The PDK used here is ASAP7 with modified .lib files: the timing, capacitance and power values were changed, while the .lef, .gds and wire RC files are unchanged. All results below are for the modified .lib, and differ from what the original PDK gives.

$ cat config.mk
export PLATFORM = asap7
export DESIGN_NAME = pipelined_addsub
export DESIGN_NICKNAME = d
export VERILOG_FILES = /design/src/rtl/alu_pkg.sv /design/src/rtl/adder_segment.sv /design/src/rtl/pipelined_addsub.sv
export SDC_FILE = /design/constraint.sdc
export NUM_CORES = 1
export LEC_CHECK = 0
export ABC_CLOCK_PERIOD_IN_PS = 651
export BC_NLDM_LIB_FILES = /design/modified/asap7sc7p5t_AO_RVT_FF_nldm_211120.lib /design/modified/asap7sc7p5t_INVBUF_RVT_FF_nldm_220122.lib /design/modified/asap7sc7p5t_OA_RVT_FF_nldm_211120.lib /design/modified/asap7sc7p5t_SIMPLE_RVT_FF_nldm_211120.lib /design/modified/asap7sc7p5t_SEQ_RVT_FF_nldm_220123.lib
export BUFFER_PORTS_ARGS = -buffer_cell BUFx2_ASAP7_75t_R
export CORE_MARGIN = 2
export CORE_UTILIZATION = 65
export CORNER = BC
export CTS_BUF_LIST = BUFx8_ASAP7_75t_R BUFx16f_ASAP7_75t_R
export CTS_CLUSTER_SIZE = 25
export DETAILED_ROUTE_END_ITERATION = 16
export PLACE_DENSITY = 0.94
export SYNTH_ARGS = -nofsm -noshare
export SYNTH_HDL_FRONTEND = slang
export SYNTH_SLANG_ARGS = --single-unit
$ cat constraint.sdc
# times in ps, capacitances in fF
create_clock -name clk -period 651 [get_ports clk]
set_clock_uncertainty 5 [all_clocks]
set_input_delay 130.2 -clock clk [delete_from_list [all_inputs] [get_ports clk]]
set_output_delay 130.2 -clock clk [all_outputs]
set_load 1 [all_outputs]
$ cat src/rtl/alu_pkg.sv
// Shared ALU definitions for the Mips32bit datapath.
//   ALU_WIDTH : native datapath width
//   ADD / SUB : encoding of the add/subtract select line
package alu_pkg;
    localparam int   ALU_WIDTH = 32;
    localparam logic ADD       = 1'b0;
    localparam logic SUB       = 1'b1;
endpackage

$ cat src/rtl/adder_segment.sv
// Combinational SEG-bit adder slice used by each stage of pipelined_addsub.
// Ports:
//   a_i, b_i   : SEG-bit operand slices (b_i already inverted for subtract)
//   cin_i      : carry into the slice
//   sum_o      : SEG-bit slice sum
//   cout_o     : carry out of the slice MSB
//   msb_cin_o  : carry into the slice MSB (used for signed overflow at the top slice)
module adder_segment #(
    parameter int SEG = 8
) (
    input  logic [SEG-1:0] a_i,
    input  logic [SEG-1:0] b_i,
    input  logic           cin_i,
    output logic [SEG-1:0] sum_o,
    output logic           cout_o,
    output logic           msb_cin_o
);
    assign {cout_o, sum_o} = {1'b0, a_i} + {1'b0, b_i} + {{SEG{1'b0}}, cin_i};

    // The MSB sum bit is a^b^cin at that position, so the carry into it falls out directly.
    assign msb_cin_o = a_i[SEG-1] ^ b_i[SEG-1] ^ sum_o[SEG-1];
endmodule

$ cat src/rtl/pipelined_addsub.sv
// Pipelined WIDTH-bit adder/subtractor split into STAGES equal segments.
// Each stage adds one segment and registers its carry into the next stage; the
// not-yet-added upper operand segments travel alongside as registered skew.
// Ports:
//   clk, rst_n           : clock (rising edge), asynchronous active-low reset
//   in_valid / in_ready  : operand bundle handshake (a, b, carry_in, sub)
//   out_valid / out_ready: result bundle handshake (sum, carry_out, overflow, zero)
//   sub                  : 0 = a+b+carry_in, 1 = a-b-carry_in (carry_in acts as borrow)
//   carry_out            : add: carry out; sub: 1 = borrow occurred
//   overflow, zero       : signed overflow and sum==0 flags
//
// Handshake: a bundle moves when valid & ready are both high on a rising edge. The
// producer holds its bundle stable while valid is high and ready is low. Here the whole
// pipe shares one enable (en = ~out_valid | out_ready); in_ready equals en, so nothing
// moves anywhere while a result is waiting on a stalled consumer.
module pipelined_addsub
    import alu_pkg::*;
#(
    parameter int WIDTH  = ALU_WIDTH,
    parameter int STAGES = 4
) (
    input  logic             clk,
    input  logic             rst_n,
    input  logic             in_valid,
    output logic             in_ready,
    input  logic [WIDTH-1:0] a,
    input  logic [WIDTH-1:0] b,
    input  logic             carry_in,
    input  logic             sub,
    output logic             out_valid,
    input  logic             out_ready,
    output logic [WIDTH-1:0] sum,
    output logic             carry_out,
    output logic             overflow,
    output logic             zero
);
    localparam int SEG = (STAGES > 0) ? WIDTH / STAGES : WIDTH;
    localparam logic [WIDTH-1:0] SEG_MASK = WIDTH'({SEG{1'b1}});

    if (STAGES < 1 || STAGES > WIDTH) begin : g_bad_stages
        $error("pipelined_addsub: STAGES must be in 1..WIDTH");
    end else if (WIDTH % STAGES != 0) begin : g_bad_split
        $error("pipelined_addsub: WIDTH must be a multiple of STAGES");
    end

    // Stage registers: index k holds the bundle after segment k has been added.
    logic             v_q   [STAGES];
    logic [WIDTH-1:0] a_q   [STAGES];
    logic [WIDTH-1:0] b_q   [STAGES];
    logic [WIDTH-1:0] sum_q [STAGES];
    logic             c_q   [STAGES];
    logic             sub_q [STAGES];
    logic             ovf_q;
    logic             cout_q;
    logic             zero_q;

    // Inputs seen by stage k (port values for k = 0, previous register otherwise).
    logic             st_v   [STAGES];
    logic [WIDTH-1:0] st_a   [STAGES];
    logic [WIDTH-1:0] st_b   [STAGES];
    logic [WIDTH-1:0] st_sum [STAGES];
    logic             st_c   [STAGES];
    logic             st_sub [STAGES];

    logic [SEG-1:0]   seg_s   [STAGES];
    logic             seg_c   [STAGES];
    logic             seg_msb [STAGES];
    logic [WIDTH-1:0] sum_d   [STAGES];

    logic en;

    assign en       = ~v_q[STAGES-1] | out_ready;
    assign in_ready = en;

    for (genvar k = 0; k < STAGES; k++) begin : g_stage
        if (k == 0) begin : g_head
            // Subtract is a + ~b + 1 with the borrow folded into the inverted carry-in.
            assign st_v[k]   = in_valid;
            assign st_a[k]   = a;
            assign st_b[k]   = (sub == SUB) ? ~b : b;
            assign st_c[k]   = (sub == SUB) ? ~carry_in : carry_in;
            assign st_sum[k] = '0;
            assign st_sub[k] = sub;
        end else begin : g_body
            assign st_v[k]   = v_q[k-1];
            assign st_a[k]   = a_q[k-1];
            assign st_b[k]   = b_q[k-1];
            assign st_c[k]   = c_q[k-1];
            assign st_sum[k] = sum_q[k-1];
            assign st_sub[k] = sub_q[k-1];
        end

        adder_segment #(.SEG(SEG)) u_seg (
            .a_i       (st_a[k][k*SEG +: SEG]),
            .b_i       (st_b[k][k*SEG +: SEG]),
            .cin_i     (st_c[k]),
            .sum_o     (seg_s[k]),
            .cout_o    (seg_c[k]),
            .msb_cin_o (seg_msb[k])
        );

        // Drop this stage's result slice into the accumulating sum, keep the lower slices.
        assign sum_d[k] = (st_sum[k] & ~(SEG_MASK << (k*SEG)))
                        | (WIDTH'(seg_s[k]) << (k*SEG));
    end

    always_ff @(posedge clk or negedge rst_n) begin
        if (!rst_n) begin
            for (int k = 0; k < STAGES; k++) begin
                v_q[k]   <= 1'b0;
                a_q[k]   <= '0;
                b_q[k]   <= '0;
                sum_q[k] <= '0;
                c_q[k]   <= 1'b0;
                sub_q[k] <= 1'b0;
            end
            ovf_q  <= 1'b0;
            cout_q <= 1'b0;
            zero_q <= 1'b0;
        end else if (en) begin
            // Bubbles shift with everything else; no compaction.
            for (int k = 0; k < STAGES; k++) begin
                v_q[k]   <= st_v[k];
                a_q[k]   <= st_a[k];
                b_q[k]   <= st_b[k];
                sum_q[k] <= sum_d[k];
                c_q[k]   <= seg_c[k];
                sub_q[k] <= st_sub[k];
            end
            // Flags come from the top slice as it is added.
            ovf_q  <= seg_msb[STAGES-1] ^ seg_c[STAGES-1];
            cout_q <= seg_c[STAGES-1] ^ st_sub[STAGES-1];
            zero_q <= ~|sum_d[STAGES-1];
        end
    end

    assign out_valid = v_q[STAGES-1];
    assign sum       = sum_q[STAGES-1];
    assign carry_out = cout_q;
    assign overflow  = ovf_q;
    assign zero      = zero_q;
endmodule
$ cat asap7_excerpts/config.mk
# From asap7/config.mk (excerpt)
# A value set with ?= is a default, which the design's own settings replace.
export DONT_USE_CELLS          = *x1p*_ASAP7* *xp*_ASAP7*
export DONT_USE_CELLS          += SDF* ICG*
export PLACE_DENSITY ?= 0.60
export MIN_ROUTING_LAYER       ?= M2
export MIN_CLK_ROUTING_LAYER   ?= M4
export MAX_ROUTING_LAYER       ?= M7
$ cat asap7_excerpts/tech.lef
# From asap7/lef/asap7_tech_1x_201209.lef (excerpt)
LAYER M1
  TYPE ROUTING ;
  DIRECTION VERTICAL ;
  PITCH 0.036 ;
  WIDTH 0.018 ;
END M1
LAYER M2
  TYPE ROUTING ;
  DIRECTION HORIZONTAL ;
  WIDTH 0.018 ;
  PITCH 0.045 0.036 ;
END M2
LAYER M3
  TYPE ROUTING ;
  DIRECTION VERTICAL ;
  PITCH 0.036 ;
  WIDTH 0.018 ;
END M3
LAYER M4
  TYPE ROUTING ;
  DIRECTION HORIZONTAL ;
  PITCH 0.048 ;
  WIDTH 0.024 ;
END M4
LAYER M5
  TYPE ROUTING ;
  DIRECTION VERTICAL ;
  PITCH 0.048 ;
  WIDTH 0.024 ;
END M5
LAYER M6
  TYPE ROUTING ;
  DIRECTION HORIZONTAL ;
  PITCH 0.064 ;
  WIDTH 0.032 ;
END M6
LAYER M7
  TYPE ROUTING ;
  DIRECTION VERTICAL ;
  PITCH 0.064 ;
  WIDTH 0.032 ;
  TYPE ROUTING ;
  DIRECTION VERTICAL ;
END M7
# From asap7/lef/asap7sc7p5t_28_R_1x_220121a.lef (excerpt)
SITE asap7sc7p5t
  CLASS CORE ;
  SIZE 0.054 BY 0.270 ;
END asap7sc7p5t
$ cat asap7_excerpts/setRC.tcl
# From asap7/setRC.tcl (excerpt)
# kohm/um and fF/um, for estimates until the routed wires are extracted.
set_layer_rc -layer M2 -resistance 4.62311E-02 -capacitance 1.84542E-01
set_layer_rc -layer M3 -resistance 3.63251E-02 -capacitance 1.53955E-01
set_layer_rc -layer M4 -resistance 2.03083E-02 -capacitance 1.89434E-01
set_layer_rc -layer M5 -resistance 1.93005E-02 -capacitance 1.71593E-01
set_layer_rc -layer M6 -resistance 1.18619E-02 -capacitance 1.76146E-01
set_layer_rc -layer M7 -resistance 1.25311E-02 -capacitance 1.47030E-01
set_wire_rc -signal -resistance 3.23151E-02 -capacitance 1.73323E-01
set_wire_rc -clock -resistance 5.13971E-02 -capacitance 1.44549E-01
$ cat asap7_excerpts/modified/cells.lib
/* modified .lib: these are not the original PDK's values */
/* An excerpt, not the whole library; the values are the modified ones that the flow read. It holds,
   for a selection of cell families, the type with the most total area after synthesis. Some cells
   of the worst setup path after synthesis are included. Some of that path's arcs have their delay
   table, with only the index points near the path's slews and loads. Of an arc's conditions, only
   those that set its delay on the path are kept. Further tables are examples, with their first few
   index points only. All files have the units and conditions of the first. Other cells, attributes
   and tables are omitted. */
/* /design/modified/asap7sc7p5t_AO_RVT_FF_nldm_211120.lib (modified) */
library (asap7sc7p5t_AO_RVT_FF_nldm_211120) {
  delay_model : table_lookup;
  capacitive_load_unit (1,ff);
  leakage_power_unit : "1pW";
  time_unit : "1ps";
  voltage_unit : "1V";
  nom_voltage : 0.77;
  lu_table_template (delay_template_7x7_x1) {
    variable_1 : input_net_transition;
    variable_2 : total_output_net_capacitance;
  }
  power_lut_template (power_template_7x7_x1) {
    variable_1 : input_transition_time;
    variable_2 : total_output_net_capacitance;
  }
  cell (AO32x1_ASAP7_75t_R) {
    area : 0.11664;
    pin (Y) {
      direction : output;
      function : "(A1 * A2 * A3) + (B1 * B2)";
      max_capacitance : 46.08;
      timing () {
        related_pin : "A3";
        timing_sense : positive_unate;
        timing_type : combinational;
        when : "(A1 * A2 * !B1 * !B2)";
        cell_rise (delay_template_7x7_x1) {
          index_1 ("5, 10, 20, 40");
          index_2 ("0.72, 1.44, 2.88");
          values ( \
            "12.8336, 14.7278, 17.9986", \
            "13.378, 15.275, 18.5507", \
            "14.3053, 16.2001, 19.4827", \
            "15.7549, 17.6562, 20.9231" \
          );
        }
      }
    }
    pin (A1) {
      direction : input;
      capacitance : 0.539255;
    }
    pin (A2) {
      direction : input;
      capacitance : 0.455645;
    }
    pin (A3) {
      direction : input;
      capacitance : 0.501925;
    }
    pin (B1) {
      direction : input;
      capacitance : 0.471332;
    }
    pin (B2) {
      direction : input;
      capacitance : 0.429796;
    }
  }
  cell (AOI21x1_ASAP7_75t_R) {
    area : 0.11664;
    leakage_power () {
      value : 58.1707;
    }
    pin (Y) {
      direction : output;
      function : "(!A1 * !B) + (!A2 * !B)";
      max_capacitance : 23.04;
      internal_power () {
        related_pin : "B";
        when : "(!A1 * !A2)";
        rise_power (power_template_7x7_x1) {
          index_1 ("5, 10, 20");
          index_2 ("0.36, 0.72");
          values ( \
            "0.220864, 0.224116", \
            "0.217147, 0.218951", \
            "0.220034, 0.220679" \
          );
        }
      }
    }
    pin (A1) {
      direction : input;
      capacitance : 1.2026;
    }
    pin (A2) {
      direction : input;
      capacitance : 1.05708;
    }
    pin (B) {
      direction : input;
      capacitance : 1.20437;
    }
  }
}
/* /design/modified/asap7sc7p5t_INVBUF_RVT_FF_nldm_220122.lib (modified) */
library (asap7sc7p5t_INVBUF_RVT_FF_nldm_211120) {
  lu_table_template (delay_template_7x7_x1) {
    variable_1 : input_net_transition;
    variable_2 : total_output_net_capacitance;
  }
  cell (BUFx2_ASAP7_75t_R) {
    area : 0.0729;
    leakage_power () {
      value : 66.9735;
    }
    pin (Y) {
      direction : output;
      function : "A";
      max_capacitance : 92.16;
    }
    pin (A) {
      direction : input;
      capacitance : 0.634746;
    }
  }
  cell (BUFx6f_ASAP7_75t_R) {
    area : 0.1458;
    pin (Y) {
      direction : output;
      function : "A";
      max_capacitance : 184.32;
      timing () {
        related_pin : "A";
        timing_sense : positive_unate;
        timing_type : combinational;
        cell_rise (delay_template_7x7_x1) {
          index_1 ("5, 10");
          index_2 ("2.88, 5.76, 11.52");
          values ( \
            "7.71392, 8.88603, 10.9129", \
            "8.80109, 9.96726, 11.9765" \
          );
        }
      }
    }
    pin (A) {
      direction : input;
      capacitance : 1.46648;
    }
  }
  cell (INVx1_ASAP7_75t_R) {
    area : 0.04374;
    leakage_power () {
      value : 16.9604;
    }
    pin (Y) {
      direction : output;
      function : "!A";
      max_capacitance : 46.08;
      timing () {
        related_pin : "A";
        timing_sense : negative_unate;
        timing_type : combinational;
        cell_rise (delay_template_7x7_x1) {
          index_1 ("5, 10");
          index_2 ("0.72, 1.44, 2.88");
          values ( \
            "5.35398, 7.38976, 11.3761", \
            "6.87759, 9.12331, 13.0917" \
          );
        }
      }
    }
    pin (A) {
      direction : input;
      capacitance : 0.970877;
    }
  }
}
/* /design/modified/asap7sc7p5t_OA_RVT_FF_nldm_211120.lib (modified) */
library (asap7sc7p5t_OA_RVT_FF_nldm_211120) {
  lu_table_template (delay_template_7x7_x1) {
    variable_1 : input_net_transition;
    variable_2 : total_output_net_capacitance;
  }
  cell (OA21x2_ASAP7_75t_R) {
    area : 0.10206;
    leakage_power () {
      value : 62.7483;
    }
    pin (Y) {
      direction : output;
      function : "(A1 * B) + (A2 * B)";
      max_capacitance : 92.16;
      timing () {
        related_pin : "B";
        timing_sense : positive_unate;
        timing_type : combinational;
        when : "(A1 * !A2)";
        cell_rise (delay_template_7x7_x1) {
          index_1 ("5, 10");
          index_2 ("1.44, 2.88, 5.76");
          values ( \
            "12.8143, 14.8295, 18.2887", \
            "13.5396, 15.5535, 19.0129" \
          );
        }
      }
    }
    pin (A1) {
      direction : input;
      capacitance : 0.797681;
    }
    pin (A2) {
      direction : input;
      capacitance : 0.836552;
    }
    pin (B) {
      direction : input;
      capacitance : 0.820854;
    }
  }
}
/* /design/modified/asap7sc7p5t_SIMPLE_RVT_FF_nldm_211120.lib (modified) */
library (asap7sc7p5t_SIMPLE_RVT_FF_nldm_250407) {
  lu_table_template (delay_template_7x7) {
    variable_1 : input_net_transition;
    variable_2 : total_output_net_capacitance;
  }
  power_lut_template (power_template_7x7) {
    variable_1 : input_transition_time;
    variable_2 : total_output_net_capacitance;
  }
  cell (AND2x2_ASAP7_75t_R) {
    area : 0.08748;
    cell_leakage_power : 33.8141;
    leakage_power () {
      value : 33.8141;
    }
    pin (Y) {
      direction : output;
      function : "(A * B)";
      max_capacitance : 92.16;
      timing () {
        related_pin : "A";
        timing_sense : positive_unate;
        timing_type : combinational;
        cell_rise (delay_template_7x7) {
          index_1 ("5, 10, 20");
          index_2 ("1.44, 2.88");
          values ( \
            "13.487, 15.7964", \
            "14.3872, 16.6944", \
            "15.9938, 18.3132" \
          );
        }
      }
      internal_power () {
        related_pin : "B";
        rise_power (power_template_7x7) {
          index_1 ("5, 10");
          index_2 ("1.44, 2.88, 5.76");
          values ( \
            "0.508177, 0.525147, 0.541481", \
            "0.500493, 0.515326, 0.533313" \
          );
        }
      }
    }
    pin (A) {
      direction : input;
      capacitance : 0.593803;
    }
    pin (B) {
      direction : input;
      capacitance : 0.605862;
    }
  }
  cell (FAx1_ASAP7_75t_R) {
    area : 0.20412;
    pin (CON) {
      direction : output;
      function : "(!A * !B) + (!A * !CI) + (!B * !CI)";
      max_capacitance : 46.08;
      timing () {
        related_pin : "B";
        timing_sense : negative_unate;
        timing_type : combinational;
        when : "(!A * CI)";
        cell_rise (delay_template_7x7) {
          index_1 ("5, 10");
          index_2 ("2.88, 5.76");
          values ( \
            "26.5602, 41.4304", \
            "28.0206, 42.959" \
          );
        }
      }
    }
    pin (SN) {
      direction : output;
      function : "(A * B * !CI) + (A * !B * CI) + (!A * B * CI) + (!A * !B * !CI)";
      max_capacitance : 46.08;
    }
    pin (A) {
      direction : input;
      capacitance : 2.5541;
    }
    pin (B) {
      direction : input;
      capacitance : 2.80247;
    }
    pin (CI) {
      direction : input;
      capacitance : 2.06411;
    }
  }
  cell (MAJx2_ASAP7_75t_R) {
    area : 0.13122;
    cell_leakage_power : 54.277;
    leakage_power () {
      value : 54.277;
    }
    pin (Y) {
      direction : output;
      function : "(A * B) + (A * C) + (B * C)";
      max_capacitance : 92.16;
    }
    pin (A) {
      direction : input;
      capacitance : 0.825111;
    }
    pin (B) {
      direction : input;
      capacitance : 1.56337;
    }
    pin (C) {
      direction : input;
      capacitance : 1.34632;
    }
  }
  cell (NAND2x1_ASAP7_75t_R) {
    area : 0.08748;
    cell_leakage_power : 34.3207;
    leakage_power () {
      value : 34.3207;
    }
    pin (Y) {
      direction : output;
      function : "(!A) + (!B)";
      max_capacitance : 46.08;
      timing () {
        related_pin : "B";
        timing_sense : negative_unate;
        timing_type : combinational;
        cell_rise (delay_template_7x7) {
          index_1 ("40, 80, 160");
          index_2 ("1.44, 2.88");
          values ( \
            "9.8542, 13.2234", \
            "13.3801, 17.7968", \
            "18.591, 24.473" \
          );
        }
      }
    }
    pin (A) {
      direction : input;
      capacitance : 1.4782;
    }
    pin (B) {
      direction : input;
      capacitance : 1.48035;
    }
  }
  cell (NOR2x1_ASAP7_75t_R) {
    area : 0.08748;
    cell_leakage_power : 35.3221;
    leakage_power () {
      value : 35.3221;
    }
    pin (Y) {
      direction : output;
      function : "(!A * !B)";
      max_capacitance : 46.08;
      timing () {
        related_pin : "A";
        timing_sense : negative_unate;
        timing_type : combinational;
        cell_rise (delay_template_7x7) {
          index_1 ("5, 10, 20");
          index_2 ("0.72, 1.44, 2.88");
          values ( \
            "3.77544, 4.82658, 6.88248", \
            "4.45359, 5.53828, 7.60447", \
            "5.32726, 6.62052, 8.91638" \
          );
        }
      }
    }
    pin (A) {
      direction : input;
      capacitance : 1.01318;
    }
    pin (B) {
      direction : input;
      capacitance : 1.0269;
    }
  }
  cell (OR2x2_ASAP7_75t_R) {
    area : 0.08748;
    cell_leakage_power : 39.5156;
    leakage_power () {
      value : 39.5156;
    }
    pin (Y) {
      direction : output;
      function : "(A) + (B)";
      max_capacitance : 92.16;
      timing () {
        related_pin : "A";
        timing_sense : positive_unate;
        timing_type : combinational;
        cell_rise (delay_template_7x7) {
          index_1 ("5, 10");
          index_2 ("1.44, 2.88");
          values ( \
            "13.141, 15.3079", \
            "14.5768, 16.7381" \
          );
        }
      }
    }
    pin (A) {
      direction : input;
      capacitance : 0.67746;
    }
    pin (B) {
      direction : input;
      capacitance : 0.67501;
    }
  }
  cell (TIEHIx1_ASAP7_75t_R) {
    area : 0.04374;
    cell_leakage_power : 0.33729;
    leakage_power () {
      value : 0.33729;
    }
    pin (H) {
      direction : output;
      function : "1";
    }
  }
  cell (XNOR2x2_ASAP7_75t_R) {
    area : 0.16038;
    pin (Y) {
      direction : output;
      function : "(A * B) + (!A * !B)";
      max_capacitance : 92.16;
      timing () {
        related_pin : "A";
        timing_sense : negative_unate;
        timing_type : combinational;
        when : "!B";
        cell_fall (delay_template_7x7) {
          index_1 ("20, 40, 80");
          index_2 ("1.44, 2.88");
          values ( \
            "22.3044, 24.3311", \
            "24.8649, 26.8919", \
            "28.381, 30.4037" \
          );
        }
      }
    }
    pin (A) {
      direction : input;
      capacitance : 1.23375;
    }
    pin (B) {
      direction : input;
      capacitance : 1.15635;
    }
  }
  cell (XOR2x2_ASAP7_75t_R) {
    area : 0.16038;
    cell_leakage_power : 130.908;
    leakage_power () {
      value : 130.908;
    }
    pin (Y) {
      direction : output;
      function : "(A * !B) + (!A * B)";
      max_capacitance : 92.16;
    }
    pin (A) {
      direction : input;
      capacitance : 1.13524;
    }
    pin (B) {
      direction : input;
      capacitance : 1.23318;
    }
  }
}
/* /design/modified/asap7sc7p5t_SEQ_RVT_FF_nldm_220123.lib (modified) */
library (asap7sc7p5t_SEQ_RVT_FF_nldm_220123) {
  lu_table_template (delay_template_7x7) {
    variable_1 : input_net_transition;
    variable_2 : total_output_net_capacitance;
  }
  power_lut_template (passive_power_template_7x1) {
    variable_1 : input_transition_time;
  }
  cell (DFFASRHQNx1_ASAP7_75t_R) {
    area : 0.37908;
    leakage_power () {
      value : 120.123;
    }
    pin (QN) {
      direction : output;
      function : "IQN";
      max_capacitance : 46.08;
      timing () {
        related_pin : "CLK";
        timing_sense : non_unate;
        timing_type : rising_edge;
        cell_rise (delay_template_7x7) {
          index_1 ("5, 10, 20");
          index_2 ("0.72, 1.44");
          values ( \
            "33.9884, 37.2377", \
            "35.3823, 38.6409", \
            "37.8735, 41.1325" \
          );
        }
      }
    }
    pin (CLK) {
      direction : input;
      capacitance : 0.709444;
      internal_power () {
        when : "(!D * !RESETN * !SETN * !QN)";
        rise_power (passive_power_template_7x1) {
          index_1 ("5, 10, 20");
          values ( \
            "0.364605, 0.359329, 0.354219" \
          );
        }
      }
    }
    pin (D) {
      direction : input;
      capacitance : 0.879035;
    }
    pin (RESETN) {
      direction : input;
      capacitance : 1.1321;
    }
    pin (SETN) {
      direction : input;
      capacitance : 1.64189;
    }
    ff (IQN,IQNN) {
      clear : "!SETN";
      clocked_on : "CLK";
      next_state : "!D";
      preset : "!RESETN";
    }
  }
}
(results with the modified .lib)
## Cells and area after synthesis, for the excerpt's cell types

Cells by type:

| library cell | count | area of all instances (um^2) |
|---|---|---|
| DFFASRHQNx1 | 189 | 71.646 |
| AOI21x1 | 77 | 8.981 |
| AND2x2 | 87 | 7.611 |
| XOR2x2 | 43 | 6.896 |
| OA21x2 | 55 | 5.613 |
| NOR2x1 | 64 | 5.599 |
| XNOR2x2 | 33 | 5.293 |
| NAND2x1 | 53 | 4.636 |
| BUFx2 | 49 | 3.572 |
| MAJx2 | 26 | 3.412 |
| INVx1 | 67 | 2.931 |
| FAx1 | 9 | 1.837 |
| OR2x2 | 13 | 1.137 |
| AO32x1 | 4 | 0.467 |
| BUFx6f | 2 | 0.292 |
| TIEHIx1 | 1 | 0.044 |
| other types (20) | 125 | 13.005 |
| total | 897 | 142.971 |

## Worst setup path after synthesis, arc by arc

No wires, ideal clock.

- Path kind: input port to flip-flop
- Arrival at the input port: 130.2 ps

Arcs:

| library cell | pins | edges | input transition (ps) | output load (fF) | cell delay (ps) |
|---|---|---|---|---|---|
| BUFx6f | A to Y | rise to rise | 0.0 | 8.28 | 8.7 |
| BUFx2 | A to Y | rise to rise | 8.0 | 8.73 | 16.7 |
| BUFx2 | A to Y | rise to rise | 19.8 | 10.39 | 20.5 |
| XNOR2x2 | A to Y | rise to fall | 23.2 | 2.80 | 24.6 |
| FAx1 | B to CON | fall to rise | 9.6 | 5.03 | 39.0 |
| FAx1 | CI to CON | rise to fall | 72.7 | 5.45 | 50.8 |
| NAND2x1 | B to Y | fall to rise | 70.2 | 2.16 | 14.6 |
| MAJx2 | C to Y | rise to rise | 17.0 | 1.98 | 20.8 |
| AO32x1 | A3 to Y | rise to rise | 10.9 | 0.82 | 13.7 |
| OA21x2 | B to Y | rise to rise | 7.9 | 1.58 | 13.4 |
| XOR2x2 | A to Y | rise to rise | 7.2 | 0.62 | 17.9 |
| AO21x1 | A2 to Y | rise to rise | 5.2 | 0.88 | 9.7 |

- Arrival: 380.6 ps
- Required time: 632.5 ps
- Setup slack: 251.9 ps

(results with the modified .lib)
==> qor.yml <==
run_status:
  run_status: "complete, no violations"
critical_path:
  critical_path_peak_fanout: 44
  worstRegToRegCells: 12
  cp_common_cell: "FAx1_ASAP7_75t_R"
  end_kind: "flip-flop"
  cpMaxStageDelayCell: "FAx1_ASAP7_75t_R"
  cp.required_ps: 671
  timing.critical_path.arrival_ps: 406
  critPathKind: "primary input to flip-flop"
  worstSetupStartpointType: "primary input"
  rrSetupSlack_ps: 344
  crit_path_max_incr_delay_ps: 55
  cp_cell_sequence: "BUFx2 -> XNOR2x2 -> FAx1 -> FAx1 -> NAND2x1 -> MAJx2 -> AO32x1 -> OA21x2 -> XOR2x2 -> AO21x1"
route:
  drc: 0
  drt_iter0_drc: 288
  finalWirelength_mm: 2.57
  wl_m4_um: 297
  avgViaCountPerCell: 6.94
  wirelength_m2_um: 890
  dr_wl_m3_mm: 1.29
  drtAntennaViolNets: 0
  detail_route.first_pass.iterations: 6
  wl_per_cell_um: 2.00
  dr_total_vias: 8912
clock_tree:
  postCtsHoldBufs: 0
  clock_latency_on_the_worst_skew_pair_ps: 45
  cts-resized-gates: 0
  clk_pin_slew_worst_setup_hold_paths_ps: 13
  clockBufferDepth: 2
  tritoncts_num_sinks: 189
  cts_tree: "built"
  ctsRootBufferMaster: "BUFx8_ASAP7_75t_R"
  htreeDepth: 4
  cts_buffers: 17
  post_cts.repair.setup_buffers: 0
final_layout:
  commonest_non_fill_non_tap_cells_in_the_layout: "DFFASRHQNx1_ASAP7_75t_R, TIEHIx1_ASAP7_75t_R, BUFx2_ASAP7_75t_R, AND2x2_ASAP7_75t_R, AOI21x1_ASAP7_75t_R"
  finish.net_count: 1245
  finish.utilization_pct: 77.7
  finish.cell_count_without_fillers: 1285
  antenna_cells: 0
  post_route_cells_drive_above_1_share_pct: 35.7
  area_delta_synth_final_pct: 16.9
place:
  routabilityCongestion: 0.570
  dp_hpwl_mm: 1.82
  pre_cts_slack_ps: 224
  buffer_ports.inserted: 106
  dp_cells: 1255
grt:
  first_global_vias: 8046
  grt_pass1_wl_mm: 4.22
  grt.total_usage_pct: 8.84
  gr-total-overflow: 0
  grt_start_max_net_pins: 96
hold_path:
  hp-class: "flip-flop to flip-flop"
  whs_path_depth: 1
die:
  core_area_um2: 215
  fp.dieArea_um2: 355
  floorplan.die.width_um: 18.8
  ioPinCount: 107
  die_h_um: 18.8
  row_count: 54
  starting_density_of_the_core_pct: 66.5
sta:
  rsz0062_at_grt: "no"
  slew_viol_final: 0
  period_minus_slack_ps: 386
  fmax_mhz: 2590
  final_hold_viol_count: 0
  postLayoutSetupSlackWorst_ps: 265
  max_slew_margin_pct: 32.3
  setup_viol_count_final: 0
  worst_pin_slew_ps: 217
  fin_setup_tns_ps: 0
  finalCritPeriodShare_pct: 59.3
power:
  power_per_cell_area_nw_per_um2: 14800
  ir_drop_uv: 6130
  p_leak_nw: 53.5
synthesis:
  postSynth.asyncResetShare_pct: 100
  syn_inst: 897
  ys_ff_latch: 189
  postSynthAreaPerCell_um2: 0.159
  ys.flop_type: "DFFASRHQNx1_ASAP7_75t_R"
  yosys.cell_types.count: 36
  post_synthesis_sequential_area_ratio_pct: 50.1
  synth_warnings: 1
  synthesis.area_um2: 143
flow_run:
  max_cap_violations: 0
==> cell usage after synthesis, types with 2 or more instances <==
master | instances | share of area (%)
FAx1_ASAP7_75t_R | 9 | 1.3
AO31x2_ASAP7_75t_R | 2 | 0.33
XNOR2x2_ASAP7_75t_R | 33 | 3.7
BUFx6f_ASAP7_75t_R | 2 | 0.20
AO221x1_ASAP7_75t_R | 3 | 0.31
NOR2x1_ASAP7_75t_R | 64 | 3.9
NAND2x1_ASAP7_75t_R | 53 | 3.2
DFFASRHQNx1_ASAP7_75t_R | 189 | 50
OR3x1_ASAP7_75t_R | 4 | 0.24
BUFx2_ASAP7_75t_R | 49 | 2.5
AND5x1_ASAP7_75t_R | 3 | 0.24
OR2x2_ASAP7_75t_R | 13 | 0.80
MAJx2_ASAP7_75t_R | 26 | 2.4
AOI21x1_ASAP7_75t_R | 77 | 6.3
OAI22x1_ASAP7_75t_R | 2 | 0.20
XOR2x2_ASAP7_75t_R | 43 | 4.8
AND2x2_ASAP7_75t_R | 87 | 5.3
OA22x2_ASAP7_75t_R | 3 | 0.31
AO21x1_ASAP7_75t_R | 76 | 4.7
OA21x2_ASAP7_75t_R | 55 | 3.9
AND3x1_ASAP7_75t_R | 2 | 0.12
XNOR2x1_ASAP7_75t_R | 3 | 0.37
OA211x2_ASAP7_75t_R | 11 | 0.90
AND4x1_ASAP7_75t_R | 7 | 0.50
INVx1_ASAP7_75t_R | 67 | 2.0
AO32x1_ASAP7_75t_R | 4 | 0.33
==> worst max-delay path, delay by kind of cell <==
family	cells	cell delay, ps
adders and majority gates	3	117
AOI/OAI and AO/OA	3	38
buffers and inverters	1	38
xor gates and xnor gates	2	51
and+or+nand+nor	1	16
==> logic make-up after synthesis <==
family          Yosys count  synth area share [%]
compound gates          240                  18.0
simple gates            234                  14.5
flops                   189                  50.1
buf+inv                 119                  4.80
xor+xnor                 79                  8.89
fa+ha+maj                35                  3.67
other cells               1                0.0306
==> through the flow <==
stage | hold WS, ps | power [mW] | area [µm²]
final | 23.4 | 2.48 | 167
after floorplan | 26.9 | 1.84 | 151
after global placement | 27.5 | 1.96 | 159
after global routing | 25.4 | 2.55 | 167
after detailed placement | 28.0 | 1.99 | 159
after CTS | 25.9 | 2.48 | 167
==> area by class of cell <==
type                       instances  area (µm²)
inverter                          68        3.03
clock buffer                      20        6.27
tap                              108        3.15
clock inverter                    10        1.55
tie                              189        8.27
multi-input combinational        588        64.4
fill                             853        47.8
sequential                       189        71.6
timing repair buffer             113        8.78
==> final timing paths <==
check                              from    endpoint
worst min register to register  b_q[90]     b_q[58]
min in group asynchronous         rst_n     sum[28]
worst min-delay path            b_q[90]     b_q[58]
worst max register to register  b_q[80]      c_q[1]
worst max-delay path                sub  st_sum[70]
max in group asynchronous         rst_n    a_q[105]
==> routing by layer <==
metal	vias to the layer above	part of all wire, %	global-route usage, %
M4	85	12	2.67
M2	4923	35	20.5
M5	2	3.8	2.80
M6	0	0	0
M3	660	50	17.4
M7	-	0	0
M1	3242	-	-
==> power breakdown <==
part	total, mW	internal (mW)	switching (mW)
logic	1.01	0.499	0.507
registers	0.986	0.788	0.198
clock network	0.488	0.249	0.239
total	2.48	1.54	0.943
==> state kept, by name (all words and copies together) (netlist names) <==
signal,cells
carry_out,1
a_q,48
zero,1
overflow,1
st_v,3
st_sum,48
out_valid,1
b_q,48
sum,32
c_q,3
st_sub,3
(Power assumes the default switching activity.)
